$ cat src/rtl/branch_facility_xl.sv
// Branch facility: owns CIA/NIA, CTR and LR, resolves I/B/XL-form branches,
// supports 32-bit mode truncation and a circular return-address stack.
module branch_facility_xl #(
  parameter int                ADDR_W     = 64,
  parameter int                RAS_DEPTH  = 8,
  parameter logic [ADDR_W-1:0] RESET_ADDR = '0
) (
  input  logic              i_clk,
  input  logic              i_rst,
  input  logic              i_32b_mode,
  input  logic              i_stall,
  input  logic              i_en,
  input  logic [31:0]       i_instr,
  input  logic [1:0]        i_form,
  input  logic [31:0]       i_condition_register,
  input  logic [ADDR_W-1:0] i_target_address_register,
  input  logic              i_ctr_wr_en,
  input  logic [ADDR_W-1:0] i_ctr_wr_data,
  input  logic              i_lr_wr_en,
  input  logic [ADDR_W-1:0] i_lr_wr_data,
  output logic [ADDR_W-1:0] o_next_instr_addr,
  output logic [ADDR_W-1:0] o_current_instr_addr,
  output logic [ADDR_W-1:0] o_count_register,
  output logic [ADDR_W-1:0] o_link_register,
  output logic              o_taken,
  output logic              o_ras_mispredict,
  output logic              o_err
);

  localparam int PTR_W = $clog2(RAS_DEPTH);
  localparam int CNT_W = PTR_W + 1;

  localparam logic [1:0] FORM_I  = 2'b00;
  localparam logic [1:0] FORM_B  = 2'b01;
  localparam logic [1:0] FORM_XL = 2'b10;

  localparam logic [9:0] XO_BCLR  = 10'd16;
  localparam logic [9:0] XO_BCCTR = 10'd528;
  localparam logic [9:0] XO_BCTAR = 10'd560;

  localparam logic [ADDR_W-1:0] ADDR_ONE  = ADDR_W'(1);
  localparam logic [ADDR_W-1:0] ADDR_FOUR = ADDR_W'(4);
  localparam logic [PTR_W-1:0]  PTR_ONE   = PTR_W'(1);
  localparam logic [CNT_W-1:0]  CNT_ONE   = CNT_W'(1);
  localparam logic [CNT_W-1:0]  CNT_FULL  = CNT_W'(RAS_DEPTH);

  // Architectural state
  logic [ADDR_W-1:0] cia_reg;
  logic [ADDR_W-1:0] ctr_reg;
  logic [ADDR_W-1:0] lr_reg;
  logic              boot_reg;
  logic              err_reg;
  logic              mispredict_reg;

  // Return-address stack
  logic [ADDR_W-1:0] ras_mem [RAS_DEPTH];
  logic [PTR_W-1:0]  ras_ptr_reg;
  logic [CNT_W-1:0]  ras_cnt_reg;
  logic [PTR_W-1:0]  ras_ptr_next;
  logic [CNT_W-1:0]  ras_cnt_next;
  logic [PTR_W-1:0]  ras_waddr;
  logic              ras_we;
  logic [ADDR_W-1:0] ras_top;

  // Instruction fields; instr bit 0 is the MSB, so field instr[k] is i_instr[31-k]
  logic [4:0]  bo;
  logic [4:0]  bi;
  logic [4:0]  cr_idx;
  logic [1:0]  bh;
  logic [9:0]  xo;
  logic        aa;
  logic        lk;
  logic        bo_0;
  logic        bo_1;
  logic        bo_2;
  logic        bo_3;
  logic [ADDR_W-1:0] li_ext;
  logic [ADDR_W-1:0] bd_ext;

  assign bo     = i_instr[25:21];
  assign bi     = i_instr[20:16];
  assign bh     = i_instr[12:11];
  assign xo     = i_instr[10:1];
  assign aa     = i_instr[1];
  assign lk     = i_instr[0];
  assign bo_0   = bo[4];
  assign bo_1   = bo[3];
  assign bo_2   = bo[2];
  assign bo_3   = bo[1];
  assign cr_idx = 5'd31 - bi;
  assign li_ext = {{(ADDR_W-26){i_instr[25]}}, i_instr[25:2], 2'b00};
  assign bd_ext = {{(ADDR_W-16){i_instr[15]}}, i_instr[15:2], 2'b00};

  // Opcode bits and the low TAR bits never influence the result
  logic unused_bits;
  assign unused_bits = ^{i_instr[31:26], i_target_address_register[1:0]};

  // Branch condition evaluation, always against pre-update CTR/LR
  logic [ADDR_W-1:0] seq_addr;
  logic [ADDR_W-1:0] ctr_m1;
  logic              ctr_nz;
  logic              ctr_ok;
  logic              cond_ok;
  logic              branch_active;

  assign seq_addr      = cia_reg + ADDR_FOUR;
  assign ctr_m1        = ctr_reg - ADDR_ONE;
  assign ctr_nz        = i_32b_mode ? (ctr_m1[31:0] != 32'd0) : (ctr_m1 != '0);
  assign ctr_ok        = bo_2 | (ctr_nz ^ bo_3);
  assign cond_ok       = bo_0 | (i_condition_register[cr_idx] == bo_1);
  // The boot cycle only replays CIA; a branch presented then is not executed
  assign branch_active = i_en & ~boot_reg;

  logic              legal;
  logic              taken;
  logic              dec_ctr;
  logic              is_bclr;
  logic [ADDR_W-1:0] target;

  // Decode the form/XO, decide legality, taken and the branch target
  always_comb begin
    legal   = 1'b0;
    taken   = 1'b0;
    dec_ctr = 1'b0;
    is_bclr = 1'b0;
    target  = seq_addr;
    if (branch_active) begin
      case (i_form)
        FORM_I: begin
          legal  = 1'b1;
          taken  = 1'b1;
          target = aa ? li_ext : cia_reg + li_ext;
        end
        FORM_B: begin
          legal   = 1'b1;
          dec_ctr = ~bo_2;
          taken   = ctr_ok & cond_ok;
          target  = aa ? bd_ext : cia_reg + bd_ext;
        end
        FORM_XL: begin
          case (xo)
            XO_BCLR: begin
              legal   = 1'b1;
              is_bclr = 1'b1;
              dec_ctr = ~bo_2;
              taken   = ctr_ok & cond_ok;
              target  = {lr_reg[ADDR_W-1:2], 2'b00};
            end
            XO_BCCTR: begin
              // Decrementing CTR while branching through it is undefined
              legal  = bo_2;
              taken  = bo_2 & cond_ok;
              target = {ctr_reg[ADDR_W-1:2], 2'b00};
            end
            XO_BCTAR: begin
              legal   = 1'b1;
              dec_ctr = ~bo_2;
              taken   = ctr_ok & cond_ok;
              target  = {i_target_address_register[ADDR_W-1:2], 2'b00};
            end
            default: ;
          endcase
        end
        default: ;
      endcase
    end
  end

  logic [ADDR_W-1:0] nia_raw;
  logic [ADDR_W-1:0] nia;

  assign nia_raw = boot_reg ? cia_reg : (taken ? target : seq_addr);
  assign nia     = i_32b_mode ? {{(ADDR_W-32){1'b0}}, nia_raw[31:0]} : nia_raw;

  // RAS control: a link pushes the return address, a taken bclr with BH=00 pops
  logic push;
  logic pop_req;
  logic ras_nonempty;

  assign push         = legal & lk;
  assign pop_req      = taken & is_bclr & (bh == 2'b00);
  assign ras_nonempty = (ras_cnt_reg != '0);
  assign ras_top      = ras_mem[ras_ptr_reg];

  // Next RAS pointer/count and write port; bclrl swaps the top entry in place
  always_comb begin
    ras_we       = 1'b0;
    ras_waddr    = ras_ptr_reg;
    ras_ptr_next = ras_ptr_reg;
    ras_cnt_next = ras_cnt_reg;
    if (push && pop_req && ras_nonempty) begin
      ras_we    = 1'b1;
      ras_waddr = ras_ptr_reg;
    end else if (push) begin
      ras_we       = 1'b1;
      ras_waddr    = ras_ptr_reg + PTR_ONE;
      ras_ptr_next = ras_ptr_reg + PTR_ONE;
      if (ras_cnt_reg != CNT_FULL) begin
        ras_cnt_next = ras_cnt_reg + CNT_ONE;
      end
    end else if (pop_req && ras_nonempty) begin
      ras_ptr_next = ras_ptr_reg - PTR_ONE;
      ras_cnt_next = ras_cnt_reg - CNT_ONE;
    end
  end

  logic err_next;
  logic mispredict_next;
  logic spr_wr_req;

  assign spr_wr_req      = i_ctr_wr_en | i_lr_wr_en;
  assign err_next        = i_en & (i_stall | (branch_active & ~legal) | spr_wr_req);
  assign mispredict_next = ~i_stall & pop_req & ras_nonempty & (ras_top != target);

  // Architectural register and RAS pointer updates, frozen while stalled
  always_ff @(posedge i_clk) begin
    if (i_rst) begin
      cia_reg        <= RESET_ADDR;
      ctr_reg        <= '0;
      lr_reg         <= '0;
      boot_reg       <= 1'b1;
      err_reg        <= 1'b0;
      mispredict_reg <= 1'b0;
      ras_ptr_reg    <= '0;
      ras_cnt_reg    <= '0;
    end else begin
      err_reg        <= err_next;
      mispredict_reg <= mispredict_next;
      if (!i_stall) begin
        cia_reg  <= nia;
        boot_reg <= 1'b0;
        if (dec_ctr) begin
          ctr_reg <= ctr_m1;
        end else if (!i_en && i_ctr_wr_en) begin
          ctr_reg <= i_ctr_wr_data;
        end
        if (push) begin
          lr_reg <= seq_addr;
        end else if (!i_en && i_lr_wr_en) begin
          lr_reg <= i_lr_wr_data;
        end
        ras_ptr_reg <= ras_ptr_next;
        ras_cnt_reg <= ras_cnt_next;
      end
    end
  end

  // RAS storage; entries beyond the valid count are never consulted
  always_ff @(posedge i_clk) begin
    if (!i_rst && !i_stall && ras_we) begin
      ras_mem[ras_waddr] <= seq_addr;
    end
  end

  assign o_next_instr_addr    = nia;
  assign o_current_instr_addr = cia_reg;
  assign o_count_register     = ctr_reg;
  assign o_link_register      = lr_reg;
  assign o_taken              = taken;
  assign o_ras_mispredict     = mispredict_reg;
  assign o_err                = err_reg;

endmodule

$ cat config.mk
export PLATFORM = asap7
export DESIGN_NAME = branch_facility_xl
export DESIGN_NICKNAME = d
export VERILOG_FILES = /design/src/rtl/branch_facility_xl.sv
export SDC_FILE = /design/constraint.sdc
export NUM_CORES = 2
export LEC_CHECK = 0
export ABC_AREA = 1
export BUFFER_PORTS_ARGS = -buffer_cell BUFx2_ASAP7_75t_R
export CORE_MARGIN = 1.2
export CORE_UTILIZATION = 55
export CORNER = BC
export DETAILED_ROUTE_END_ITERATION = 10
export PLACE_DENSITY_LB_ADDON = 0.15
export SYNTH_ARGS = -nofsm -noshare
export SYNTH_HDL_FRONTEND = slang
export SYNTH_SLANG_ARGS = --single-unit
export TNS_END_PERCENT = 30
$ cat constraint.sdc
# times in ps, capacitances in fF
create_clock -name i_clk -period 580 [get_ports i_clk]
set_input_delay 29 -clock i_clk [delete_from_list [all_inputs] [get_ports i_clk]]
set_output_delay 29 -clock i_clk [all_outputs]
set_load 1 [all_outputs]
==> flow_summary_export.csv <==
group,metric,value,unit
logic_synthesis,synth-main-ff-cell,"DFFHQNx1",
placed_design,hpwlAfterDp,22.2,mm
worst_setup_path,critPathMaxStageDelay,48,ps
clocking,cts-htree-levels,2,
placed_design,place.port_buffers,515,
power,p_sw,0.00176,W
cells_and_area,largest-register,"ras_mem",
route,routed_via_density,8.45,
logic_synthesis,synth.distinct_cells,46,
die,top_level_ports,524,
global_routing,grt_overflow_total,0,
timing,setup_violations,48,
logic_synthesis,synth-async-reset-ratio,0,%
worst_setup_path,critPathCaptureType,"output pin",
route,detail_route.wirelength.m2,9.99,mm
route,drt_first_iter_violations,1807,
timing,max_freq,1690,MHz
route,post_detailed_route_count_of_antenna_violating_nets,0,
placed_design,dpl.cell_count,8554,
power,clockPowerShare,30.2,%
power,power_leakage,713,nW
timing,worst_clock_skew,13.6,ps
placed_design,finalWeightedCongestion,0.700,
cells_and_area,post-route-util,61.7,%
run_status,violations,"slew limit, setup timing",
worst_setup_path,crit_slowest_cell,"DFFHQNx1",
worst_setup_path,cp_max_fo,8,
worst_hold_path,hold_path.class,"in -> reg",
worst_setup_path,cpLargestDelayFamily,"simple AND/OR/NAND/NOR gates",
cells_and_area,stdcell_count,9209,
flow_run,max_cap_viol_count,0,
die,die_width,43.1,µm
route,top_signal_layer_used,"M7",
worst_setup_path,worst_path_buffer_plus_inverter_count,6,
logic_synthesis,synth-warning-count,1,
die,dieHeight,43.1,µm
route,post-route-drc-count,0,
global_routing,grt_start_max_net_pins,127,
global_routing,globalRouteTotalUtil,18.8,%
timing,slew_violations,2,
timing,min_period,593,ps
timing,hold_ws,7.98,ps
power,combinationalPowerShare,31.8,%
cells_and_area,nNetsFinal,9071,
worst_setup_path,critical-path-top-cell-by-count,"NAND2x2",
route,wl_per_cell,3.32,µm
cells_and_area,n_fill_cell,8953,
worst_setup_path,cells_along_the_critical_path,"AND3x2, AND2x2, NAND2x2, INVx1, AND4x2, NAND2x2, XOR2x2, NOR2x1, NAND3x1, NOR2x1, NAND3x1, OAI21x1, NAND2x2, BUFx3, AOI21x1, AOI21x1, OAI21x1, BUFx12, NAND2x2, BUFx6f, BUFx6f, NOR2x2, OA21x2, BUFx3",
worst_setup_path,worst-endpoint-arrival,564,ps
route,drt_pre_antenna_iters,5,
clocking,clock_sink_count,717,
route,route.m3.wl,13.7,mm
die,fp.coreArea,1640,µm²
power,power.density,5160,nW/µm²
timing,grt_setup_unrepaired,"yes",
power,irDropWorstVdd,3.08,mV
clocking,clk_root_buffer_cell,"BUFx8",
clocking,cts-buffers-inserted,42,
timing,worst_slew_pin_slew,321,ps
timing,finalWorstSetupSlack,-12.8,ps
route,wirelength,30.6,mm
power,share_seq_of_total_power,38.0,%
cells_and_area,largest_reg_flops,512,
logic_synthesis,syn-instance-count,8009,
cells_and_area,post_route_cells_drive_above_1_share,30.3,%
clocking,clkSlewWorstSetupHoldPaths,19,ps
timing,layout_worst_path_cycle_share,102,%
die,effective_utilization_at_floorplan,55.3,%
logic_synthesis,synth_fp_nets,8277,
power,internal-power,0.00348,W
die,floorplan.rows,150,
cells_and_area,synthToLayoutAreaGrowth,11.6,%
logic_synthesis,synth-seq-area-share,23.0,%
die,die_area,1860,µm²
route,vias,77800,
power,swShare,33.6,%
worst_setup_path,critical_path_required,551,ps
logic_synthesis,synth.cell_area,910,µm²
global_routing,first_global_vias,66200,
timing,slew-limit-headroom,-0.224,%
timing,final-hold-violation-count,0,
worst_setup_path,startpoint_type,"flop",
global_routing,grt_first_pass_wirelength,42.4,mm
logic_synthesis,syn_avg_cell_area,0.114,µm²
cells_and_area,antenna_fix_cells,0,
worst_setup_path,critical_path_class,"reg -> out",
clocking,clock_latency_reported_for_the_late_side_of_the_worst_skew_pair,88,ps
logic_synthesis,postSynthRegisterBits,717,
clocking,clock_tree.buffer_depth,3,
route,wl_m4,5.34,mm
run_status,outcome,"finished, violations left",
clocking,cts_tree,"built",
[power groups by stage]
| stage | combinational [W] | sequential, W | clock, W |
|---|---|---|---|
| 2_1_floorplan | 0.00124 | 0.00202 | 0 |
| 3_3_place_gp | 0.00150 | 0.00205 | 0 |
| 3_5_place_dp | 0.00151 | 0.00205 | 0 |
| 4_1_cts | 0.00160 | 0.00199 | 0.00158 |
| 5_1_grt | 0.00170 | 0.00199 | 0.00163 |
| 6_report | 0.00166 | 0.00199 | 0.00158 |
[layout by cell type (no fill, tap or decap), types with 172 or more instances in the layout]
master	synthesis	routed
NOR2x1	318	304
DFFHQNx1	717	704
AND2x2	366	365
BUFx2	414	903
AO21x1	1058	1049
AOI21x1	352	352
NAND2x1	940	925
XOR2x2	172	172
OA21x2	348	348
BUFx3	139	318
NAND3x1	576	566
OAI21x1	805	805
INVx1	1186	1159
[worst register-to-register path: cells and delay by family (launching register included)]
kind | cells | stage delay (ps)
AOI/OAI and AO/OA | 5 | 77
xor gates and xnor gates | 1 | 27
buffers and inverters | 7 | 144
DFF | 1 | 48
and+or+nand+nor | 14 | 280
[per-layer routing]
layer / global-route usage (%) / up-vias
M7: 0.467 / -
M6: 0.296 / 29
M5: 5.15 / 46
M4: 8.28 / 873
M3: 35.3 / 7157
M2: 42.9 / 42100
M1: - / 27700
[final cells by class]
type	instances	area (µm²)	share of cell area, %
clock buffer	60	16.2	1.59
clock inverter	14	2.58	0.254
inverter	1192	52.9	5.21
multi-input combinational	5464	598	58.9
sequential	717	209	20.6
tap	376	11.0	1.08
timing repair buffer	1386	125	12.3
[stage by stage]
| step | setup WS (ps) | cell area, µm² | total power [W] | TNS [ps] |
|---|---|---|---|---|
| 2_1_floorplan | 108 | 910 | 0.00327 | 0 |
| 3_3_place_gp | 15.2 | 939 | 0.00355 | 0 |
| 3_5_place_dp | 6.52 | 939 | 0.00356 | 0 |
| 4_1_cts | -8.57 | 996 | 0.00517 | -99.9 |
| 5_1_grt | -27.6 | 1020 | 0.00532 | -2066 |
| 6_report | -12.8 | 1020 | 0.00524 | -197 |
[cell families (layout without fill, tap and decap cells)]
kind of cell,Yosys count,count (layout),share of synthesized area [%]
flops,717,717,23.0
xor+xnor,291,291,5.13
simple gates,2388,2388,28.0
fa+ha+maj,4,4,0.0817
buf+inv,1828,2652,11.7
compound gates,2781,2781,32.1
[cell usage after synthesis (7+ instances only)]
| master | instances | area [µm²] |
|---|---|---|
| OA21x2 | 348 | 35.5 |
| BUFx4f | 39 | 4.55 |
| AND4x1 | 31 | 3.16 |
| BUFx12f | 10 | 2.62 |
| AOI22x1 | 20 | 2.92 |
| OR2x2 | 27 | 2.36 |
| BUFx6f | 23 | 3.35 |
| BUFx2 | 414 | 30.2 |
| XNOR2x2 | 118 | 18.9 |
| AO22x1 | 8 | 1.05 |
| AND3x1 | 70 | 6.12 |
| OAI21x1 | 805 | 93.9 |
| NAND3x1 | 576 | 92.4 |
| NOR3x1 | 26 | 4.17 |
| BUFx3 | 139 | 12.2 |
| NAND2x2 | 7 | 1.02 |
| XOR2x2 | 172 | 27.6 |
| AOI211x1 | 13 | 2.27 |
| OA211x2 | 47 | 5.48 |
| DFFHQNx1 | 717 | 209 |
| OA22x2 | 8 | 1.17 |
| INVx1 | 1186 | 51.9 |
| AND2x2 | 366 | 32.0 |
| AO21x1 | 1058 | 92.6 |
| AO32x1 | 69 | 8.05 |
| AOI221x1 | 10 | 2.04 |
| NOR2x1 | 318 | 27.8 |
| NAND2x1 | 940 | 82.2 |
| AOI21x1 | 352 | 41.1 |
| AO221x1 | 37 | 5.39 |
[what timing repair did]
item,4_1_cts,5_1_grt
setup buffers,54,91
hold buffers,415,0
gates cloned,5,22
pin swaps,33,76
gates resized for setup,87,150
hold endpoints to repair,137,0
endpoints found under the setup margin,63,540
[path summary, 6_finish.rpt]
path,startpoint,endpoint,slack [ps],depth (start not counted)
worst min register to register,o_link_register[35],o_link_register[35],41,1
worst max register to register,o_count_register[31],ras_mem[3][19],-3,27
worst min-delay path,i_ctr_wr_data[29],o_count_register[29],8,6
worst max-delay path,o_count_register[31],o_next_instr_addr[42],-13,24
No activity file was read; power rests on OpenSTA's default activity.
